$ cat config.mk
export PLATFORM = asap7
export DESIGN_NAME = instr_sequencer
export DESIGN_NICKNAME = d
export VERILOG_FILES = /design/src/rtl/instr_sequencer.sv
export SDC_FILE = /design/constraint.sdc
export NUM_CORES = 1
export LEC_CHECK = 0
export ABC_AREA = 1
export BUFFER_PORTS_ARGS = -buffer_cell BUFx2_ASAP7_75t_R
export CORE_MARGIN = 2.5
export CORE_UTILIZATION = 46
export CORNER = BC
export CTS_BUF_LIST = BUFx8_ASAP7_75t_R
export DETAILED_ROUTE_END_ITERATION = 16
export PLACE_DENSITY = 0.73
export SLEW_MARGIN = 20
export SYNTH_ARGS = -nofsm -noshare
export SYNTH_HDL_FRONTEND = slang
export SYNTH_SLANG_ARGS = --single-unit
export TNS_END_PERCENT = 20
$ cat constraint.sdc
# times in ps, capacitances in fF
create_clock -name clk -period 197 [get_ports clk]
set_input_delay 19.7 -clock clk [delete_from_list [all_inputs] [get_ports clk]]
set_output_delay 19.7 -clock clk [all_outputs]
set_load 5 [all_outputs]
$ cat src/rtl/instr_sequencer.sv
// instr_sequencer: multi-cycle Moore control sequencer for the RISC core.
// It accepts one instruction from fetch, decodes the opcode, and steps
// through IDLE -> EXEC -> (MEM -> WB) to drive the ALU, register-file,
// memory and PC-select controls.
// Optional feature: define SEQ_MEM_TIMEOUT_EN to abort memory accesses
// that wait longer than MEM_TIMEOUT cycles and raise the sticky err flag.
module instr_sequencer #(
  parameter int INSTR_W     = 9,
  parameter int OP_W        = 3,
  parameter int REG_W       = 3,
  parameter int MEM_TIMEOUT = 15,
  parameter int CNT_W       = 16
) (
  input  logic                     clk,
  input  logic                     rst,
  input  logic [INSTR_W-1:0]       instr,
  input  logic                     instr_valid,
  output logic                     instr_ready,
  input  logic                     eq_flag,
  input  logic                     mem_done,
  output logic [OP_W-1:0]          alu_op,
  output logic [REG_W-1:0]         rs,
  output logic [REG_W-1:0]         rt,
  output logic [INSTR_W-OP_W-1:0]  imm,
  output logic                     reg_we,
  output logic                     mem_re,
  output logic                     mem_we,
  output logic                     pc_sel,
  output logic                     instr_done,
  output logic                     err,
  output logic [CNT_W-1:0]         retire_cnt
);

  // The operand fields must exactly fill the bits below the opcode.
  if (INSTR_W - OP_W != 2 * REG_W) begin : g_bad_fields
    $error("instr_sequencer: INSTR_W-OP_W must equal 2*REG_W");
  end
  if (MEM_TIMEOUT < 1) begin : g_bad_timeout
    $error("instr_sequencer: MEM_TIMEOUT must be at least 1");
  end

  localparam logic [OP_W-1:0] OP_LDI = OP_W'(4);
  localparam logic [OP_W-1:0] OP_LDM = OP_W'(5);
  localparam logic [OP_W-1:0] OP_STR = OP_W'(6);
  localparam logic [OP_W-1:0] OP_BNE = OP_W'(7);

  typedef enum logic [1:0] {IDLE, EXEC, MEM, WB} state_t;

  state_t               state;
  state_t               next_state;
  logic [INSTR_W-1:0]   instr_q;
  logic [OP_W-1:0]      op;
  logic                 is_alu;
  logic                 is_ldm;
  logic                 is_str;
  logic                 is_bne;
  logic                 timeout;

  assign op     = instr_q[INSTR_W-1 -: OP_W];
  assign is_alu = (op <= OP_LDI);
  assign is_ldm = (op == OP_LDM);
  assign is_str = (op == OP_STR);
  assign is_bne = (op == OP_BNE);

  assign alu_op = op;
  assign rs     = instr_q[INSTR_W-OP_W-1 -: REG_W];
  assign rt     = instr_q[REG_W-1:0];
  assign imm    = instr_q[INSTR_W-OP_W-1:0];

`ifdef SEQ_MEM_TIMEOUT_EN
  localparam int TW = $clog2(MEM_TIMEOUT + 1);
  logic [TW-1:0] mem_cnt;

  // Abort when the last allowed MEM cycle ends without mem_done.
  assign timeout = (state == MEM) && !mem_done && (mem_cnt == TW'(MEM_TIMEOUT - 1));

  // Count cycles spent in MEM; cleared whenever the FSM is elsewhere.
  always_ff @(posedge clk or posedge rst) begin
    if (rst) mem_cnt <= '0;
    else if (state == MEM && next_state == MEM) mem_cnt <= mem_cnt + TW'(1);
    else mem_cnt <= '0;
  end

  // Sticky error flag, cleared only by reset.
  always_ff @(posedge clk or posedge rst) begin
    if (rst) err <= 1'b0;
    else if (timeout) err <= 1'b1;
  end
`else
  assign timeout = 1'b0;
  assign err     = 1'b0;
`endif

  // State register.
  always_ff @(posedge clk or posedge rst) begin
    if (rst) state <= IDLE;
    else state <= next_state;
  end

  // Capture the instruction on handshake acceptance.
  always_ff @(posedge clk or posedge rst) begin
    if (rst) instr_q <= '0;
    else if (state == IDLE && instr_valid) instr_q <= instr;
  end

  // Count retired instructions, wrapping naturally at the counter width.
  always_ff @(posedge clk or posedge rst) begin
    if (rst) retire_cnt <= '0;
    else if (instr_done) retire_cnt <= retire_cnt + CNT_W'(1);
  end

  // Next-state decode.
  always_comb begin
    next_state = state;
    case (state)
      IDLE: if (instr_valid) next_state = EXEC;
      EXEC: next_state = (is_ldm || is_str) ? MEM : IDLE;
      MEM: begin
        if (mem_done) next_state = WB;
        else if (timeout) next_state = IDLE;
      end
      WB: next_state = IDLE;
      default: next_state = IDLE;
    endcase
  end

  // Moore output decode from state and latched opcode; only pc_sel
  // passes eq_flag straight through during EXEC.
  always_comb begin
    instr_ready = 1'b0;
    reg_we      = 1'b0;
    mem_re      = 1'b0;
    mem_we      = 1'b0;
    pc_sel      = 1'b0;
    instr_done  = 1'b0;
    case (state)
      IDLE: instr_ready = 1'b1;
      EXEC: begin
        if (is_alu) begin
          reg_we     = 1'b1;
          instr_done = 1'b1;
        end else if (is_bne) begin
          pc_sel     = ~eq_flag;
          instr_done = 1'b1;
        end else if (!is_ldm && !is_str) begin
          instr_done = 1'b1;
        end
      end
      MEM: begin
        mem_re = is_ldm;
        mem_we = is_str;
      end
      WB: begin
        reg_we     = is_ldm;
        instr_done = 1'b1;
      end
      default: instr_ready = 1'b0;
    endcase
  end

endmodule

# == Yosys cells after proc, flatten, opt, wreduce, memory -nomap -nowiden ==
# Cells that the tools add are included.
# classes
order_cmp,1
div,0
n_shift,0
muxes,16
bitwise,1
reduce_logical,7
addsub,1
eq_ne,8
n_mul,0
# ops
op,n
"16-bit by 1-bit adder with 16-bit output, second input constant",1
1-bit two-way mux,10
"3-bit == test, second input constant",3
2-bit one-hot mux with 4 select lines,1
2-bit two-way mux,3
"2-bit == test, second input constant",2
"2-bit != test, second input constant",2
1-bit one-hot mux with 2 select lines,2
"3-bit <= comparator, second input constant",1
"2-bit by 1-bit == test with 1-bit output, second input constant",1
1-bit logical AND,2
1-bit zero test,2
2-bit zero test,1
2-bit AND reduction,1
1-bit logical OR,1
1-bit NOT,1
# word_totals
inputBits,14
n_memories,0
latchBits,0
register_bits,27
ramBits,0
elab_cells,37
out_inout_bits,38
romBits,0

# == Longest topological paths before layout ==
# Gate-level depths: netlist of the first run.
# depth
ltp_word,7
mapped_depth,8
mapped_depth_nobuf,7

# == Least setup slack after synthesis of the first run ==
# No wires, ideal clock.
# synth_path
path_type,reg2reg
start,reg instr_q[8]
end,reg retire_cnt[9]
t_required_ps,182.0
stages_incl_launch_ff,7
setup_slack_ps,23.5
n_path_buf,0
setup_ps,15.0
t_arrival_ps,158.5
synth_period_minus_slack_ps,173.5
cell_sequence,DFFASRHQNx1 AOI21x1 INVx2 OAI21x1 NOR2x2 AND2x2 NOR2x2
# synth_between
elab_chain_len,7
word_cells_on_any_way,11
classes_between,order compare: 1; eq/ne: 3; mux: 4; reduce/logical: 3
# synth_lines
element,line,source
start: declaration,51,logic [INSTR_W-1:0] instr_q;
start signal: assignment,103,else if (state == IDLE && instr_valid) instr_q <= instr;
"3-bit == test, on equally long branches","61, 62",
1-bit zero test,145,end else if (!is_ldm && !is_str) begin
1-bit logical AND,145,
1-bit two-way mux,145,
1-bit two-way mux,142,end else if (is_bne) begin
1-bit two-way mux (*),139,if (is_alu) begin
1-bit one-hot mux with 2 select lines (*),136,case (state)
end signal: assignment,109,else if (instr_done) retire_cnt <= retire_cnt + CNT_W'(1);
end: declaration,31,output logic [CNT_W-1:0] retire_cnt
# Every way passes the cells marked *; elsewhere a longest branch is shown, timed or not.
# A chain may end at the register's enable or synchronous reset.

# == Worst setup path after layout of the first run ==
# layout_path
start,reg instr_q[6]
end,out pc_sel
# layout_between
elab_chain_len,4
word_cells_on_any_way,5
classes_between,order compare: 1; eq/ne: 1; mux: 3
# layout_lines
element,line,source
branches (longest 2 deep; another with 3-bit <= comparator),-,
1-bit two-way mux (*),139,
1-bit two-way mux (*),136,
end: declaration,28,"output logic pc_sel,"
# Mark *: on every way between the ends.

==> impl_metrics.toml, run 1 <==
[global_routing]
first_global_vias = 1611
grt_overflow = 0
grt_max_degree = 28
gr-usage-all-layers = 0.0412
grt_pass1_wl_um = 775

[routing]
drt-m2-wl_um = 172
dr.pass1.iters = 2
ant_nets = 0
drc = 0
dr_wl_m4_um = 46
vias_per_cell = 5.35
highest_layer = "M5"
wirelength_um = 493
wl_m3_um = 238
wl_per_cell_um = 1.60
vias = 1652
drt_iter0_markers = 19

[final_layout]
nNetsFinal = 274
finalNonFillerCells = 309
drive_gt1_frac = 0.371
diodes = 0
finish.utilization = 0.633
nFillCells = 278
syn2layout_area_growth_pct = 30.9
fin_area_um2 = 30.0

[power_and_ir_drop]
ir_drop_mv = 6.46
p_leak_nw = 13.8
cellPowerDensity_nw_per_um2 = 36700

[floorplan]
core-area_um2 = 47.4
die_w_um = 12.1
placementRows = 25
die-area_um2 = 145
start_util = 0.484
pin_count = 52
die_height_um = 12.1

[critical_path]
crit_path_end_kind = "output pin"
crit_required_ps = 177
start_kind = "register"
crit_arrival_ps = 166
ff2ff_path_depth = 6
cp_max_fo = 5
critPathKind = "register to output pin"

[synth]
avgSynthCellArea_um2 = 0.132
netlist_instances = 174
mappedNetlistArea_um2 = 22.9
yosys.area.top_type = "DFFASRHQNx1"
ys_warn_count = 1
synth_top_area_frac = 0.447
synthTopCellsByArea = "DFFASRHQNx1, NOR2x1, INVx1"
ys_seq_elements = 27
yosys.cell_types.count = 22
seq_area_frac_synth = 0.447

[place]
preCtsSetupSlack_ps = 11.7
placed_cells = 292
io_buffer_count = 50
finalWeightedCongestion = 0.516
dp_hpwl_um = 406
place_area_um2 = 28.4

[timing]
report.final.hold_viol_count = 0
finalCriticalPeriod_ps = 186
setup_tns_ps = 0
fmax_ghz = 5.38
finClkSkew_ps = 1.55
period_share = 0.944
finalSetupViolCount = 0
setup_ws_ps = 11.0
rsz0062_at_grt = "no"
relSlewSlack = 0.802
tightest_slew_ps = 63.4
drv_slew = 0

[run_status]
status = "completed"

[clock_network]
clkSlewWorstSetupHoldPaths_ps = 13
cts_tree = "built"
clockBufferDepth = 2
cts_root_buffer = "BUFx8"
cts.htree.levels = 1
cts_buffers = 3
clk-insertion-delay-late_ps = 35
cts_sinks = 27

[worst_hold_path]
hp-class = "input port to asynchronous set/reset pin"

[run]
max_cap_viol_count = 0
final cells by class:
type	count	area, µm²	area share
Sequential cell	27	10.2	0.341
Tie cell	28	1.22	0.0408
Multi-Input combinational cell	97	9.83	0.328
Tap cell	50	1.46	0.0486
Clock buffer	3	0.525	0.0175
Clock inverter	1	0.0437	0.00146
Timing Repair Buffer	69	5.16	0.172
Inverter	34	1.52	0.0506
per-layer routing:
layer | global-route usage | up-vias
M3 | 0.0837 | 89
M4 | 0.0205 | 38
M1 | - | 656
M2 | 0.0758 | 869
M5 | 0.0204 | 0
M6 | 0 | 0
M7 | 0 | -
synth_stat cells (all sizes together):
master	number
NAND3	1
AND3	2
OR4	2
DFFASRHQN	27
OAI21	3
AO32	1
BUF	14
AOI21	9
NOR2	38
TIEHI	1
INV	34
AND4	3
TIELO	1
AND2	8
XOR2	6
OA21	2
NAND2	9
AO21	13
power breakdown:
part	internal (mW)	switching [mW]	leakage, nW
logic	0.252	0.390	10.4
registers	0.261	0.0649	2.93
clock network	0.0707	0.0630	0.473
final timing paths:
path | start | to | slack (ps)
hold reg to reg | retire_cnt[3] | retire_cnt[3] | 44
max in group asynchronous | rst | retire_cnt[13] | 175
setup / recovery | instr_q[6] | pc_sel | 11
hold / removal | rst | instr_q[2] | 7
setup reg to reg | instr_q[7] | retire_cnt[11] | 11
min in group clk | instr[0] | instr_q[0] | 9
state kept, by name, summed over array words and instances (netlist names):
signal,flops
instr_q,9
state,2
retire_cnt,16
logic make-up after synthesis:
family / after synthesis / synth area share
and+or+nand+nor: 63 / 0.262
buffers and inverters: 48 / 0.121
AOI/OAI and AO/OA: 28 / 0.125
xor gates and xnor gates: 6 / 0.0420
DFF: 27 / 0.447
other: 2 / 0.00382
stage by stage:
step / power [mW] / hold slack [ps]
4_1_cts: 1.10 / 8.10
6_report: 1.10 / 7.47
3_3_place_gp: 0.953 / 34.5
2_1_floorplan: 0.848 / 22.6
5_1_grt: 1.14 / 7.64
3_5_place_dp: 0.956 / 34.8
critical path, cell delays in order, from the launching register on:
cell	delay, ps
DFFASRHQNx1	55
BUFx3	22
NOR2x1	11
AND4x1	22
BUFx2	20
placed cells by master, fill, tap and decap left out, types with 6 or more instances in the layout:
cell type     n
XOR2x2        6
NAND2x1       9
DFFASRHQNx1  27
INVx1        33
BUFx2        60
TIEHIx1      27
NOR2x2        6
BUFx3         9
AO21x1       13
AOI21x1       9
AND2x2        8
NOR2x1       32
timing repair:
item                                    4_1_cts  5_1_grt
hold endpoints to repair                     10        0
setup buffers                                 1        2
pin swaps                                     1        0
hold buffers                                 10        0
endpoints found under the setup margin        1        1
gates resized for setup                       0        0
(Power assumes the default switching activity.)
==> inputs of run 2 (changes only) <==
--- a/config.mk
+++ b/config.mk
@@ -8,11 +8,11 @@
 export ABC_AREA = 1
 export BUFFER_PORTS_ARGS = -buffer_cell BUFx2_ASAP7_75t_R
 export CORE_MARGIN = 2.5
-export CORE_UTILIZATION = 46
+export CORE_UTILIZATION = 54
 export CORNER = BC
 export CTS_BUF_LIST = BUFx8_ASAP7_75t_R
 export DETAILED_ROUTE_END_ITERATION = 16
-export PLACE_DENSITY = 0.73
+export PLACE_DENSITY = 0.83
 export SLEW_MARGIN = 20
 export SYNTH_ARGS = -nofsm -noshare
 export SYNTH_HDL_FRONTEND = slang
==> run 2 against run 1 <==
  * Routed wire length is 0.41% higher
  * Critical path type unchanged
  * Sequential power is 2% lower
  * Count of clock-buffer cells in the layout stayed put
  * Critical endpoint is now reg_we
  * Non-clock buffer count is 1 lower
  * Via count is 1.6% higher
==> impl_metrics.toml, run 2 (same netlist as run 1, synthesis figures left out) <==
[run_status]
status = "completed"

[critical_path]
crit_required_ps = 177
cp.buffers_inverters = 2
critPathTopFamily = "flip-flops"
critPathMaxStageDelay_ps = 59
cp_max_fo = 6
cpMaxStageDelayCell = "DFFASRHQNx1"
start_kind = "register"
path_cells = "INVx1 > NOR2x1 > AO32x1 > BUFx2"
critPathKind = "register to output pin"
crit_path_end_kind = "output pin"
crit_arrival_ps = 169

[clock_network]
cts_buffers = 3
cts_sinks = 27
cts.htree.levels = 1
cts_resized = 0
clk-insertion-delay-late_ps = 35
clkSlewWorstSetupHoldPaths_ps = 14
cts_root_buffer = "BUFx8"
cts_tree = "built"
clockBufferDepth = 2

[power_and_ir_drop]
p_leak_nw = 13.7
cellPowerDensity_nw_per_um2 = 36800
ir_drop_mv = 9.09

[place]
placed_cells = 289
dp_hpwl_um = 411
preCtsSetupSlack_ps = 16.0
io_buffer_count = 50
finalWeightedCongestion = 0.522

[final_layout]
finish.utilization = 0.746
multiInputGateArea_um2 = 9.83
largest-register = "retire_cnt"
syn2layout_area_growth_pct = 30.0
drive_gt1_frac = 0.368
final_common_cell = "BUFx2"
nNetsFinal = 273
largest_reg_flops = 16
finalNonFillerCells = 304
regArea_um2 = 10.2
nFillCells = 214
diodes = 0
layout_common_cells = "BUFx2, INVx1, NOR2x1, DFFASRHQNx1, TIEHIx1"
reg.largest.list = "retire_cnt x16, instr_q x9, state x2"

[routing]
dr.pass1.iters = 2
wirelength_um = 495
ant_nets = 0
wl_per_cell_um = 1.63
drt_iter0_markers = 64
vias_per_cell = 5.52
wl_m3_um = 235
vias = 1679
drt-m2-wl_um = 167
dr_wl_m4_um = 59
drc = 0

[timing]
setup_tns_ps = 0
finClkSkew_ps = 2.08
drv_slew = 0
finalSetupViolCount = 0
fmax_ghz = 5.29
report.final.hold_viol_count = 0
tightest_slew_ps = 63.2
period_share = 0.959
whs_ps = 4.81
relSlewSlack = 0.803
finalCriticalPeriod_ps = 189
rsz0062_at_grt = "no"
setup_ws_ps = 8.07

[run]
max_cap_viol_count = 0

[global_routing]
first_global_vias = 1562
grt_pass1_wl_um = 790
grt_overflow = 0
gr-usage-all-layers = 0.0457
grt_max_degree = 28

[floorplan]
start_util = 0.574
placementRows = 23
core-area_um2 = 39.9
pin_count = 52
die_w_um = 11.5
die-area_um2 = 133
die_height_um = 11.5

[worst_hold_path]
hp-class = "input port to asynchronous set/reset pin"
-- run 2: final cells by class --
class	count	area share
clock buffers	3	0.0176
clock inverters	1	0.00147
inverters	34	0.0509
multi-input cells	97	0.330
flip-flops and latches	27	0.344
well taps	46	0.0450
tie cells	28	0.0411
repair buffers	68	0.170
-- run 2: path summary, 6_finish.rpt --
kind | to | slack, ps | depth (start not counted) | start
setup / recovery | reg_we | 8 | 4 | state[1]
hold / removal | instr_q[4] | 5 | 3 | rst
setup reg to reg | retire_cnt[11] | 14 | 6 | instr_q[6]
hold reg to reg | retire_cnt[3] | 44 | 1 | retire_cnt[3]
max in group asynchronous | retire_cnt[0] | 175 | 3 | rst
min in group clk | instr_q[1] | 8 | 3 | instr[1]
-- run 2: what timing repair did --
item	CTS	global route
setup buffers	1	0
hold buffers	10	0
setup endpoints to repair	1	0
endpoints found under the hold margin	10	0
-- run 2: through the flow --
stage          power [mW]  instance area (µm²)
6_report             1.10                 29.8
3_5_place_dp        0.962                 28.4
4_1_cts              1.10                 29.8
5_1_grt              1.13                 29.8
2_1_floorplan       0.848                 24.1
3_3_place_gp        0.957                 28.4
-- run 2: metal layers --
metal / part of all wire / GRT usage
M3: 0.47 / 0.0895
M5: 0.065 / 0.0185
M6: 0 / 0
M2: 0.34 / 0.0904
M7: 0 / 0
M4: 0.12 / 0.0250
-- run 2: worst min-delay path: stages --
cell,delay [ps]
BUFx2,10
INVx1,5
BUFx3,29
-- run 2: power by group --
| group | internal [mW] | total [mW] | leakage (nW) | switching [mW] |
|---|---|---|---|---|
| combinational | 0.247 | 0.644 | 10.3 | 0.397 |
| clock | 0.0706 | 0.133 | 0.473 | 0.0624 |
| sequential | 0.261 | 0.321 | 2.93 | 0.0601 |
==> inputs of run 3 (changes only) <==
--- a/config.mk
+++ b/config.mk
@@ -13,6 +13,7 @@
 export CTS_BUF_LIST = BUFx8_ASAP7_75t_R
 export DETAILED_ROUTE_END_ITERATION = 16
 export PLACE_DENSITY = 0.83
+export RECOVER_POWER = 100
 export SLEW_MARGIN = 20
 export SYNTH_ARGS = -nofsm -noshare
 export SYNTH_HDL_FRONTEND = slang
==> run 3 against run 2 <==
  * Final cell count did not move
  * Largest cell class unchanged
  * Sequential cell count unchanged
  * Largest power group unchanged
  * Die area unchanged
==> impl_metrics.toml, run 3 (same netlist as run 1, synthesis figures left out) <==
[timing]
tightest_slew_ps = 89.2
finalCriticalPeriod_ps = 189
setup_tns_ps = 0
finClkSkew_ps = 2.01
drv_slew = 0
fmax_ghz = 5.28
relSlewSlack = 0.721
rsz0062_at_grt = "no"
finalSetupViolCount = 0
setup_ws_ps = 7.68
whs_ps = 7.77
period_share = 0.961
report.final.hold_viol_count = 0

[clock_network]
cts.htree.levels = 1
clockBufferDepth = 2
cts_tree = "built"
clk-insertion-delay-late_ps = 35
clkSlewWorstSetupHoldPaths_ps = 14
cts_sinks = 27
cts_buffers = 3
cts_root_buffer = "BUFx8"
cts_resized = 0

[critical_path]
cp.buffers_inverters = 2
ff2ff_setup_slack_ps = 10
crit_path_end_kind = "output pin"
ff2ff_path_depth = 7
crit_arrival_ps = 170
r2r_end = "retire_cnt[15]"
cp-endpoint = "reg_we"
critPathMaxStageDelay_ps = 59
path_cells = "INVx1 > NOR2x1 > AO32x1 > BUFx2"
cpMaxStageDelayCell = "DFFASRHQNx1"
crit_cells = 4
crit_required_ps = 177
critPathKind = "register to output pin"
start_kind = "register"
reg2reg_from = "instr_q[7]"
cp_max_fo = 6
crit_start = "state[1]"
critPathTopFamily = "flip-flops"

[place]
io_buffer_count = 50
place_area_um2 = 28.4
placed_cells = 289
finalWeightedCongestion = 0.522
preCtsSetupSlack_ps = 16.0
dp_hpwl_um = 411

[run]
max_cap_viol_count = 0

[final_layout]
nNetsFinal = 273
reg.largest.list = "retire_cnt x16, instr_q x9, state x2"
drive_gt1_frac = 0.364
finalNonFillerCells = 304
multiInputGateArea_um2 = 9.83
largest_reg_flops = 16
layout_common_cells = "BUFx2, INVx1, NOR2x1, DFFASRHQNx1, TIEHIx1"
nFillCells = 219
syn2layout_area_growth_pct = 29.5
fin_area_um2 = 29.7
regArea_um2 = 10.2
diodes = 0
finish.utilization = 0.744
largest-register = "retire_cnt"
final_common_cell = "BUFx2"

[floorplan]
die-area_um2 = 133
placementRows = 23
start_util = 0.574
die_w_um = 11.5
core-area_um2 = 39.9
die_height_um = 11.5
pin_count = 52

[routing]
drt_iter0_markers = 49
vias = 1689
drc = 0
wirelength_um = 494
dr.pass1.iters = 2
ant_nets = 0
wl_per_cell_um = 1.63
vias_per_cell = 5.56

[global_routing]
grt_max_degree = 28
first_global_vias = 1562
grt_overflow = 0
gr-usage-all-layers = 0.0457
grt_pass1_wl_um = 790

[run_status]
status = "completed"

[power_and_ir_drop]
cellPowerDensity_nw_per_um2 = 36600
p_leak_nw = 13.5
ir_drop_mv = 9.05
total_power_mw = 1.09

[worst_hold_path]
hp-class = "input port to register"
hp-start = "instr[1]"
==> run 3: per-layer routing <==
layer  wire length (µm)  track usage
M7                    0            0
M6                    0            0
M5                   32       0.0185
M4                   60       0.0250
M3                  235       0.0895
M2                  166       0.0904
==> run 3: worst register-to-register path, delay by kind of cell (launching register included) <==
kind,cells,stage delay [ps]
AOI/OAI and AO/OA,2,23
DFF,1,45
and+or+nand+nor,1,17
buffers and inverters,3,62
xor gates and xnor gates,1,27
==> run 3: timing repair <==
| item | 4_1_cts | 5_1_grt |
|---|---|---|
| setup endpoints to repair | 1 | 0 |
| hold buffers | 10 | 0 |
| endpoints found under the hold margin | 10 | 0 |
| setup buffers | 1 | 0 |
==> run 3: power by group <==
group	leakage, nW	switching (mW)	total [mW]	internal [mW]
sequential	2.93	0.0594	0.320	0.261
combinational	10.1	0.395	0.633	0.238
clock	0.473	0.0625	0.133	0.0706
==> run 3: layout make-up <==
type	instances	area share
sequential	27	0.345
multi-input combinational	97	0.331
timing repair buffer	68	0.168
inverter	34	0.0506
tap	46	0.0452
tie	28	0.0413
clock buffer	3	0.0177
clock inverter	1	0.00147
==> run 3: how the worst min path moves through the flow <==
stage / cells past startpoint / to / slack (ps)
final: 3 / instr_q[1] / 8
after global routing: 3 / state[0] / 8
after CTS: 3 / instr_q[4] / 8
after detailed placement: 2 / instr_q[3] / 35
after global placement: 2 / instr_q[3] / 35
after floorplan: 1 / instr_q[6] / 23
